**config.mk**
```make
export PLATFORM = asap7
export DESIGN_NAME = slot_stop_sequencer
export DESIGN_NICKNAME = d
export VERILOG_FILES = /design/src/rtl/slot_pkg.sv /design/src/rtl/button_edge.sv /design/src/rtl/slot_stop_sequencer.sv
export SDC_FILE = /design/constraint.sdc
export NUM_CORES = 1
export LEC_CHECK = 0
export ABC_CLOCK_PERIOD_IN_PS = 320
export BUFFER_PORTS_ARGS = -buffer_cell BUFx4_ASAP7_75t_R
export CORE_UTILIZATION = 40
export CORNER = BC
export CTS_CLUSTER_SIZE = 10
export DETAILED_ROUTE_END_ITERATION = 16
export PLACE_DENSITY_LB_ADDON = 0.2
export SYNTH_ARGS = -nofsm -noshare
export SYNTH_HDL_FRONTEND = slang
export SYNTH_SLANG_ARGS = --single-unit
export TNS_END_PERCENT = 50
```
**constraint.sdc**
```tcl
# times in ps, capacitances in fF
create_clock -name clk -period 320 [get_ports clk]
set_clock_uncertainty 20 [all_clocks]
set_input_delay 64 -clock clk [delete_from_list [all_inputs] [get_ports clk]]
set_output_delay 64 -clock clk [all_outputs]
set_load 3 [all_outputs]
```
**src/rtl/slot_pkg.sv**
```systemverilog
// Shared types and constants for the slot machine reel sequencer.
// Contents:
//   NUM_REELS       - number of reels on the machine
//   DIGIT_W_DEFAULT - default width of one reel digit (values 0-9)
//   seq_state_t     - sequencer FSM state; also exported to the display encoder
package slot_pkg;

  localparam int NUM_REELS       = 3;
  localparam int DIGIT_W_DEFAULT = 4;

  typedef enum logic [2:0] {
    SET    = 3'd0,
    RUN    = 3'd1,
    STOP1  = 3'd2,
    STOP2  = 3'd3,
    STOP3  = 3'd4,
    RESULT = 3'd5
  } seq_state_t;

endpackage

```
**src/rtl/button_edge.sv**
```systemverilog
// Button conditioner: two-flop synchronizer followed by a registered
// rising-edge detector. Usable for any front-panel push button.
// Ports:
//   clk       in  system clock
//   rst       in  asynchronous active-low reset
//   button    in  raw button level, asynchronous to clk, active-high
//   btn_pulse out one-clk pulse, asserted on the 3rd clk edge after button rises
module button_edge (
  input  logic clk,
  input  logic rst,
  input  logic button,
  output logic btn_pulse
);

  logic       sync1_r;
  logic       sync2_r;
  logic       prev_r;
  logic       pulse_r;
  // fill_r[1] marks that sync2_r holds a real button sample rather than
  // its reset value; until then prev_r is forced high so a button held
  // through reset release cannot fake a rising edge.
  logic [1:0] fill_r;

  // synchronizer, edge history and pulse register
  always_ff @(posedge clk or negedge rst) begin
    if (!rst) begin
      fill_r  <= 2'b00;
      sync1_r <= 1'b0;
      sync2_r <= 1'b0;
      prev_r  <= 1'b0;
      pulse_r <= 1'b0;
    end else begin
      fill_r  <= {fill_r[0], 1'b1};
      sync1_r <= button;
      sync2_r <= sync1_r;
      prev_r  <= fill_r[1] ? sync2_r : 1'b1;
      pulse_r <= fill_r[1] & sync2_r & ~prev_r;
    end
  end

  assign btn_pulse = pulse_r;

endmodule

```
**src/rtl/slot_stop_sequencer.sv**
```systemverilog
// Slot machine run/stop sequencer. One button starts all reels, the next
// press stops reels 1..3 one at a time with a programmable stagger while
// latching each stopped digit, then the result is evaluated and the buzzer
// is driven for a fixed time on a win.
// Ports:
//   clk       in  system clock (50 MHz)
//   rst       in  asynchronous active-low reset
//   button    in  raw front-panel button, asynchronous, active-high
//   reel_val  in  live digit of each reel, index 0 = reel 1
//   reel_en   out per-reel run enable, 1 = spinning
//   held_val  out latched stopped digit per reel
//   win       out all three held digits equal, valid in RESULT
//   buzzer    out win annunciator
//   state     out current sequencer state for the display encoder
module slot_stop_sequencer
  import slot_pkg::*;
#(
  parameter int STAGGER_CYC = 25_000_000,
  parameter int BUZZ_CYC    = 50_000_000,
  parameter int DIGIT_W     = DIGIT_W_DEFAULT
) (
  input  logic                                clk,
  input  logic                                rst,
  input  logic                                button,
  input  logic [NUM_REELS-1:0][DIGIT_W-1:0]   reel_val,
  output logic [NUM_REELS-1:0]                reel_en,
  output logic [NUM_REELS-1:0][DIGIT_W-1:0]   held_val,
  output logic                                win,
  output logic                                buzzer,
  output seq_state_t                          state
);

  localparam int STG_W = $clog2(STAGGER_CYC + 1);
  localparam int BUZ_W = $clog2(BUZZ_CYC + 1);
  localparam logic [STG_W-1:0] STG_LOAD = STG_W'(STAGGER_CYC - 1);
  localparam logic [BUZ_W-1:0] BUZ_LOAD = BUZ_W'(BUZZ_CYC - 1);
  localparam logic [STG_W-1:0] STG_ONE  = STG_W'(1);
  localparam logic [BUZ_W-1:0] BUZ_ONE  = BUZ_W'(1);
  localparam logic [STG_W-1:0] STG_ZERO = {STG_W{1'b0}};
  localparam logic [BUZ_W-1:0] BUZ_ZERO = {BUZ_W{1'b0}};

  // Full-width equality of the three latched digits.
  function automatic logic digits_match(
    input logic [NUM_REELS-1:0][DIGIT_W-1:0] d
  );
    return (d[0] == d[1]) && (d[1] == d[2]);
  endfunction

  logic                              btn_pulse_s;
  seq_state_t                        state_r,   state_nxt_s;
  logic [NUM_REELS-1:0]              reel_en_r, reel_en_nxt_s;
  logic [NUM_REELS-1:0][DIGIT_W-1:0] held_r,    held_nxt_s;
  logic                              win_r,     win_nxt_s;
  logic                              buzz_r,    buzz_nxt_s;
  logic [STG_W-1:0]                  stg_cnt_r, stg_cnt_nxt_s;
  logic [BUZ_W-1:0]                  buz_cnt_r, buz_cnt_nxt_s;

  button_edge u_button_edge (
    .clk       (clk),
    .rst       (rst),
    .button    (button),
    .btn_pulse (btn_pulse_s)
  );

  // state and output registers
  always_ff @(posedge clk or negedge rst) begin
    if (!rst) begin
      state_r   <= SET;
      reel_en_r <= 3'b000;
      held_r    <= '{default: {DIGIT_W{1'b0}}};
      win_r     <= 1'b0;
      buzz_r    <= 1'b0;
      stg_cnt_r <= STG_ZERO;
      buz_cnt_r <= BUZ_ZERO;
    end else begin
      state_r   <= state_nxt_s;
      reel_en_r <= reel_en_nxt_s;
      held_r    <= held_nxt_s;
      win_r     <= win_nxt_s;
      buzz_r    <= buzz_nxt_s;
      stg_cnt_r <= stg_cnt_nxt_s;
      buz_cnt_r <= buz_cnt_nxt_s;
    end
  end

  // next-state and next-output decode; presses in STOP1..STOP3 are dropped
  always_comb begin
    state_nxt_s   = state_r;
    reel_en_nxt_s = reel_en_r;
    held_nxt_s    = held_r;
    win_nxt_s     = win_r;
    buzz_nxt_s    = buzz_r;
    stg_cnt_nxt_s = stg_cnt_r;
    buz_cnt_nxt_s = buz_cnt_r;
    case (state_r)
      SET: begin
        if (btn_pulse_s) begin
          state_nxt_s   = RUN;
          reel_en_nxt_s = 3'b111;
        end else begin
          reel_en_nxt_s = 3'b000;
        end
      end
      RUN: begin
        if (btn_pulse_s) begin
          state_nxt_s   = STOP1;
          reel_en_nxt_s = 3'b110;
          held_nxt_s[0] = reel_val[0];
          stg_cnt_nxt_s = STG_LOAD;
        end else begin
          reel_en_nxt_s = 3'b111;
        end
      end
      STOP1: begin
        if (stg_cnt_r == STG_ZERO) begin
          state_nxt_s   = STOP2;
          reel_en_nxt_s = 3'b100;
          held_nxt_s[1] = reel_val[1];
          stg_cnt_nxt_s = STG_LOAD;
        end else begin
          stg_cnt_nxt_s = stg_cnt_r - STG_ONE;
        end
      end
      STOP2: begin
        if (stg_cnt_r == STG_ZERO) begin
          state_nxt_s   = STOP3;
          reel_en_nxt_s = 3'b000;
          held_nxt_s[2] = reel_val[2];
        end else begin
          stg_cnt_nxt_s = stg_cnt_r - STG_ONE;
        end
      end
      STOP3: begin
        // all digits are latched by now, so the result is known this edge
        state_nxt_s   = RESULT;
        win_nxt_s     = digits_match(held_r);
        buzz_nxt_s    = digits_match(held_r);
        buz_cnt_nxt_s = digits_match(held_r) ? BUZ_LOAD : BUZ_ZERO;
      end
      RESULT: begin
        if (btn_pulse_s) begin
          // a press also cuts short any buzz still running
          state_nxt_s   = RUN;
          reel_en_nxt_s = 3'b111;
          win_nxt_s     = 1'b0;
          buzz_nxt_s    = 1'b0;
          buz_cnt_nxt_s = BUZ_ZERO;
        end else if (buzz_r) begin
          if (buz_cnt_r == BUZ_ZERO) begin
            buzz_nxt_s = 1'b0;
          end else begin
            buz_cnt_nxt_s = buz_cnt_r - BUZ_ONE;
          end
        end else begin
          buz_cnt_nxt_s = BUZ_ZERO;
        end
      end
      default: begin
        state_nxt_s   = SET;
        reel_en_nxt_s = 3'b000;
        win_nxt_s     = 1'b0;
        buzz_nxt_s    = 1'b0;
        stg_cnt_nxt_s = STG_ZERO;
        buz_cnt_nxt_s = BUZ_ZERO;
      end
    endcase
  end

  assign reel_en  = reel_en_r;
  assign held_val = held_r;
  assign win      = win_r;
  assign buzzer   = buzz_r;
  assign state    = state_r;

endmodule
```
==> summary.md, run 1 <==
| Metric | Value |
|---|---|
| Skew-Pair Late Insertion Delay | `between 40 and 50 ps` |
| Num CTS Buffers | `9` |
| Clock buffer depth | `2` |
| Final setup fails | `0` |
| Hold path depth | `2` |
| Final GP Congestion | `between 0.5 and 0.6` |
| Leakage | `approximately 40 nW` |
| Aggregate global routing overflow | `0` |
| DR WL/cell | `2.05 µm` |
| DIE WIDTH | `15.1 µm` |
| Worst-path cell chain | `AND5x1, AND5x2, AND3x1, OAI21x1, BUFx3, AO21x1, NAND2x1` |
| Fin crit period | `between 300 and 400 ps` |
| CP delay by family, top | `simple AND/OR/NAND/NOR gates` |
| Crit path DAT | `about 320 ps` |
| Critical path launch point type | `register` |
| Finished Core Util | `0.465` |
| Top cells by area, synth | `DFFASRHQNx1 (42%), AND3x1 (5.8%), AO21x1 (5.3%)` |
| Port bufs | `34` |
| Sequential area share after synthesis | `0.422` |
| # DRC | `0` |
| Final-layout fill cell count | `919` |
| Post-synthesis adder-cell area fraction | `0.00190` |
| Antenna Cells | `0` |
| Total GRT Usage | `0.0773` |
| Fmax | `3.22 GHz` |
| Max stage delay on crit path | `~59 ps` |
| Count leader, synth | `DFFASRHQNx1` |
| Max-slew headroom | `0.431` |
| Worst Max-Slew Pin Slew | `about 180 ps` |
| Status | `complete, no violations` |
| Final Hold Viols | `0` |
| Synth area leader | `DFFASRHQNx1` |
| Reg area | `between 20 and 30 µm²` |
| Via count | `5109` |
| Compound-Gate Fraction of Synth Area | `0.268` |
| Synth unique cells | `39` |
| Post-synth top area share | `0.422` |
| CP endpoint kind | `register` |
| Vias/cell | `roughly 7.3` |
| Crit path required time | `between 300 and 400 ps` |
| XOR/XNOR Fraction of Synth Area | `0.00232` |
| Synth top cells by count | `DFFASRHQNx1 (77), INVx1 (51), AND3x1 (46)` |
| Top FF cell, synth | `DFFASRHQNx1` |
| Clock-pin slew on the worst setup and hold paths | `~22 ps` |
| H-tree depth | `3` |
| GR Layer Usage M2 | `0.184` |
| Largest family of logic cells by synthesized area | `compound AO/OA/AOI/OAI gates` |
| Slowest-stage cell, CP | `DFFASRHQNx1` |
| Post-route ant nets | `0` |
| Area Growth Syn to Fin | `14.0%` |
| Crit Path Category | `reg2reg` |
| Initial Utilization | `0.408` |
| Row count | `48` |
| Simple-gate portion of the synthesized area | `0.226` |
| Global routing's busiest layer | `M2` |
| Clock root buffer | `BUFx4` |
| Post-Synthesis Cells | `about 500` |
| WP depth | `7` |
| Initial drt markers | `about 110` |
| Top Ports | `35` |
| Max_cap viols | `0` |
| DRT Wirelength | `between 1000 and 1500 µm` |
| CTS tree | `built` |
| M4 Usage GRT | `0.0243` |
| Synth warnings | `1` |
| Core footprint | `~170 µm²` |
| Post-synthesis register bit count | `just under 80` |
| Final Slew Violations | `0` |
| Share of cells above drive strength 1 | `0.243` |
| CP bufs+invs | `1` |
| RSZ-0062 raised after global routing | `no` |
| Worst IR drop on VDD | `6290 µV` |
| Setup TNS | `0 ps` |
| Reg2reg path depth | `7` |
| Footprint of the multi-input gates | `approximately 34 µm²` |
| Chip Height | `about 15 µm` |
| Largest net degree at the start of global routing | `slightly below 80` |
| CTS sink cnt | `just under 80` |
| PwrDens | `roughly 21000 nW/µm²` |
| Mapped Area | `roughly 69 µm²` |
| Die area | `229 µm²` |
| Vias in the first global route | `between 4000 and 5000` |
| Synth async-reset ratio | `1.00` |
| DP HPWL | `between 900 and 1000 µm` |
| Final Cycle Share | `0.970` |
| TritonRoute pass-1 iters | `3` |
| Avg Inst Size Synth | `approximately 0.14 µm²` |
| Hold WC Path Type | `in2reg` |
| First-pass GRT wire length | `2300 µm` |
| CP Max Fanout | `27` |
| M3 Usage GRT | `0.150` |
| Final net count | `about 610` |
sequential cells by signal, summed over array words and instances, names as in the netlist:
register and cells:
reel_en 3, u_button_edge.btn_pulse 1, buzzer 1, u_button_edge.fill_r 2
stg_cnt_r 25, state 3, u_button_edge.sync2_r 1, held_val 12
win 1, buz_cnt_r 26, u_button_edge.prev_r 1, u_button_edge.sync1_r 1
through the flow:
| stage | power [mW] | std cells | hold slack [ps] | cell area [µm²] | setup WS [ps] |
|---|---|---|---|---|---|
| final | 1.68 | 697 | 7.39 | 78.8 | 9.63 |
| after global routing | 1.74 | 697 | 3.28 | 78.8 | 3.78 |
| after CTS | 1.68 | 697 | 5.85 | 78.8 | 15.0 |
| after detailed placement | 1.45 | 680 | 11.4 | 76.7 | 19.1 |
| after global placement | 1.43 | 680 | 11.0 | 76.7 | 24.5 |
| after floorplan | 1.33 | 569 | 10.8 | 72.5 | 61.7 |
cell usage in the layout (no fill, tap or decap), drive strengths merged, types with 2 or more instances in the layout:
cell,netlist,routed
TIEHI,1,78
DFFASRHQN,77,77
INV,53,58
BUF,31,56
AND3,47,47
AO21,47,47
OA21,32,32
OAI21,30,30
AND4,30,30
NAND2,24,24
AND2,19,19
AOI21,14,14
AOI22,13,13
NOR2,11,11
AND5,11,11
AO22,11,11
OR3,10,10
OAI22,9,9
OR2,5,5
OA211,4,4
NAND3,3,3
OR4,2,2
AOI211,2,2
CKINVDC,0,2
AO221,2,2
worst paths after layout:
path                                  startpoint  slack (ps)                    end
hold reg to reg            u_button_edge.sync1_r          12  u_button_edge.sync2_r
setup reg to reg                    stg_cnt_r[0]          10          stg_cnt_r[12]
hold / removal                            button           7  u_button_edge.sync1_r
setup / recovery                    stg_cnt_r[0]          10          stg_cnt_r[12]
max in group asynchronous                    rst         219               state[2]
min in group asynchronous                    rst          19           stg_cnt_r[4]
power breakdown:
part	internal [mW]	leakage [nW]	switching (mW)
Clock	0.0841	1.22	0.152
Sequential	0.392	8.16	0.112
Combinational	0.437	30.7	0.501
worst register-to-register path: cells and delay by family, from the launching register on:
| family | cells | stage delay [ps] |
|---|---|---|
| AND/OR/NAND/NOR | 4 | 137 |
| flip-flops | 1 | 59 |
| buffers and inverters | 1 | 35 |
| AO/OA/AOI/OAI | 2 | 46 |
metal layers:
metal / vias up / wire length, µm
M2: 2954 / 593
M4: 18 / 118
M5: 0 / 22
M1: 1896 / -
M7: - / 0
M3: 241 / 693
M6: 0 / 0
what timing repair did:
action | 4_1_cts | 5_1_grt
hold endpoints to repair | 1 | 0
hold buffers | 1 | 0
setup buffers | 0 | 0
gates resized for setup | 0 | 0
cell type report:
cell class,instances,share of cell area
Tap cell,96,0.0355
Inverter,53,0.0298
Timing Repair Buffer,47,0.0583
Clock buffer,9,0.0117
Tie cell,78,0.0433
Clock inverter,7,0.0139
Multi-Input combinational cell,330,0.437
Sequential cell,77,0.370
logic make-up after synthesis:
kind of cell    count (synthesis)
buf+inv                        84
flops                          77
other cells                     1
compound gates                165
simple gates                  163
xor+xnor                        1
fa+ha+maj                       1
No activity file was read; power rests on OpenSTA's default activity.
==> run 2, diff against run 1 <==
Settings changed: CORE_MARGIN set to 3.
==> summary.md, run 2 (synthesized netlist as in run 1, its figures left out) <==
| Metric | Value |
|---|---|
| Clock buffer depth | `2` |
| Setup TNS | `0 ps` |
| RSZ-0062 raised after global routing | `no` |
| Chip Height | `between 15 and 20 µm` |
| Num CTS Buffers | `9` |
| Flop2flop setup slack | `just under 30 ps` |
| CP Max Fanout | `15` |
| Finished Core Util | `0.478` |
| DIE WIDTH | `~19 µm` |
| Top routing layer used | `M5` |
| Commonest non-fill, non-tap cells in the layout | `TIEHIx1 (78), DFFASRHQNx1 (77), INVx1 (51)` |
| Core footprint | `166 µm²` |
| Die area | `~370 µm²` |
| Top Ports | `35` |
| Area Growth Syn to Fin | `14.6%` |
| Final Slew Violations | `0` |
| DR WL/cell | `between 2 and 2.5 µm` |
| Final setup fails | `0` |
| Skew-Pair Late Insertion Delay | `slightly below 50 ps` |
| TritonRoute pass-1 iters | `4` |
| Worst Max-Slew Pin Slew | `between 200 and 300 ps` |
| PwrDens | `approximately 21000 nW/µm²` |
| CTS sink cnt | `77` |
| Fin area | `approximately 80 µm²` |
| Footprint of the multi-input gates | `approximately 34 µm²` |
| DP HPWL | `1050 µm` |
| Clock root buffer | `BUFx4` |
| Final Hold Viols | `0` |
| Antenna Cells | `0` |
| # hold bufs at CTS | `1` |
| Final net count | `616` |
| Fin crit period | `between 200 and 300 ps` |
| Initial drt markers | `approximately 120` |
| CTS tree | `built` |
| M2 Routed Length | `approximately 600 µm` |
| Crit path required time | `336 ps` |
| Hold WC Path Type | `in2async` |
| Final-layout fill cell count | `around 900` |
| Clock-pin slew on the worst setup and hold paths | `around 21 ps` |
| Leakage | `between 40 and 50 nW` |
| M4 wire len | `between 150 and 200 µm` |
| Post-route ant nets | `0` |
| Max-slew headroom | `0.0972` |
| Crit Path Category | `reg2reg` |
| DRT Wirelength | `roughly 1500 µm` |
| Worst IR drop on VDD | `5010 µV` |
| Row count | `47` |
| Post-CTS Setup Bufs | `0` |
| Largest net degree at the start of global routing | `78` |
| H-tree depth | `3` |
| Initial Utilization | `0.417` |
| Aggregate global routing overflow | `0` |
| Final GP Congestion | `around 0.54` |
| Reg area | `roughly 30 µm²` |
| Vias in the first global route | `4545` |
| Final Cycle Share | `0.907` |
| CTS resizes | `0` |
| # DRC | `0` |
| M3 routed WL | `672 µm` |
| Critical path launch point type | `register` |
| Biggest register | `buz_cnt_r` |
| Min Hold Slack | `about 5 ps` |
| Max FFs per register | `26` |
| Max_cap viols | `0` |
| Placed inst area | `slightly below 80 µm²` |
| Vias/cell | `between 7 and 8` |
| Overall Power | `1.68 mW` |
| Share of cells above drive strength 1 | `0.249` |
| Fmax | `approximately 3.4 GHz` |
| Via count | `5040` |
| Port bufs | `34` |
| First-pass GRT wire length | `2330 µm` |
| Crit path DAT | `a little over 300 ps` |
| CP endpoint kind | `register` |
| Commonest non-fill, non-tap cell in the layout | `TIEHIx1` |
| Total GRT Usage | `0.0486` |
| Status | `complete, no violations` |
==> run 2: cell types whose count changed in the layout (fill, tap and decap cells not counted), sizes merged <==
cell,before,now
BUF,56,62
CKINVDC,2,1
==> run 2: worst paths after layout <==
| path | cells past startpoint | endpoint | start |
|---|---|---|---|
| min reg2reg | 1 | u_button_edge.fill_r[1] | u_button_edge.fill_r[0] |
| min | 1 | stg_cnt_r[4] | rst |
| max | 7 | held_val[10] | stg_cnt_r[3] |
| max in group asynchronous | 1 | held_val[8] | rst |
| max reg2reg | 7 | held_val[10] | stg_cnt_r[3] |
| min in group clk | 2 | u_button_edge.sync1_r | button |
==> run 2: layer usage <==
layer / GRT usage / vias up
M3: 0.0879 / 215
M5: 0.0111 / 0
M1: - / 1906
M6: 0 / 0
M2: 0.110 / 2900
M7: 0 / -
M4: 0.0289 / 19
==> run 2: cell type report <==
type	instances	share of cell area
Multi-Input combinational cell	330	0.435
Sequential cell	77	0.369
Timing Repair Buffer	52	0.0657
Tie cell	78	0.0431
Tap cell	94	0.0346
Inverter	53	0.0296
Clock buffer	10	0.0138
Clock inverter	6	0.00957
==> run 2: power by group <==
| part | switching, mW | internal (mW) | leakage (nW) |
|---|---|---|---|
| registers | 0.107 | 0.393 | 8.16 |
| clock network | 0.146 | 0.0943 | 1.26 |
| logic | 0.504 | 0.437 | 31.7 |
| total | 0.757 | 0.924 | 41.2 |
==> run 2: through the flow <==
step | instances | worst slack, ps
global placement | 683 | 37.3
detailed placement | 683 | 35.4
CTS | 700 | 31.2
finish | 700 | 29.8
floorplan | 569 | 61.7
global route | 700 | 24.8
==> run 2: worst max-delay path, stage by stage (launching register included) <==
cell	delay (ps)
DFFASRHQNx1	55
AND5x1	36
AND5x2	46
AND3x1	28
BUFx3	20
AND4x2	35
OR2x2	18
OA21x2	15
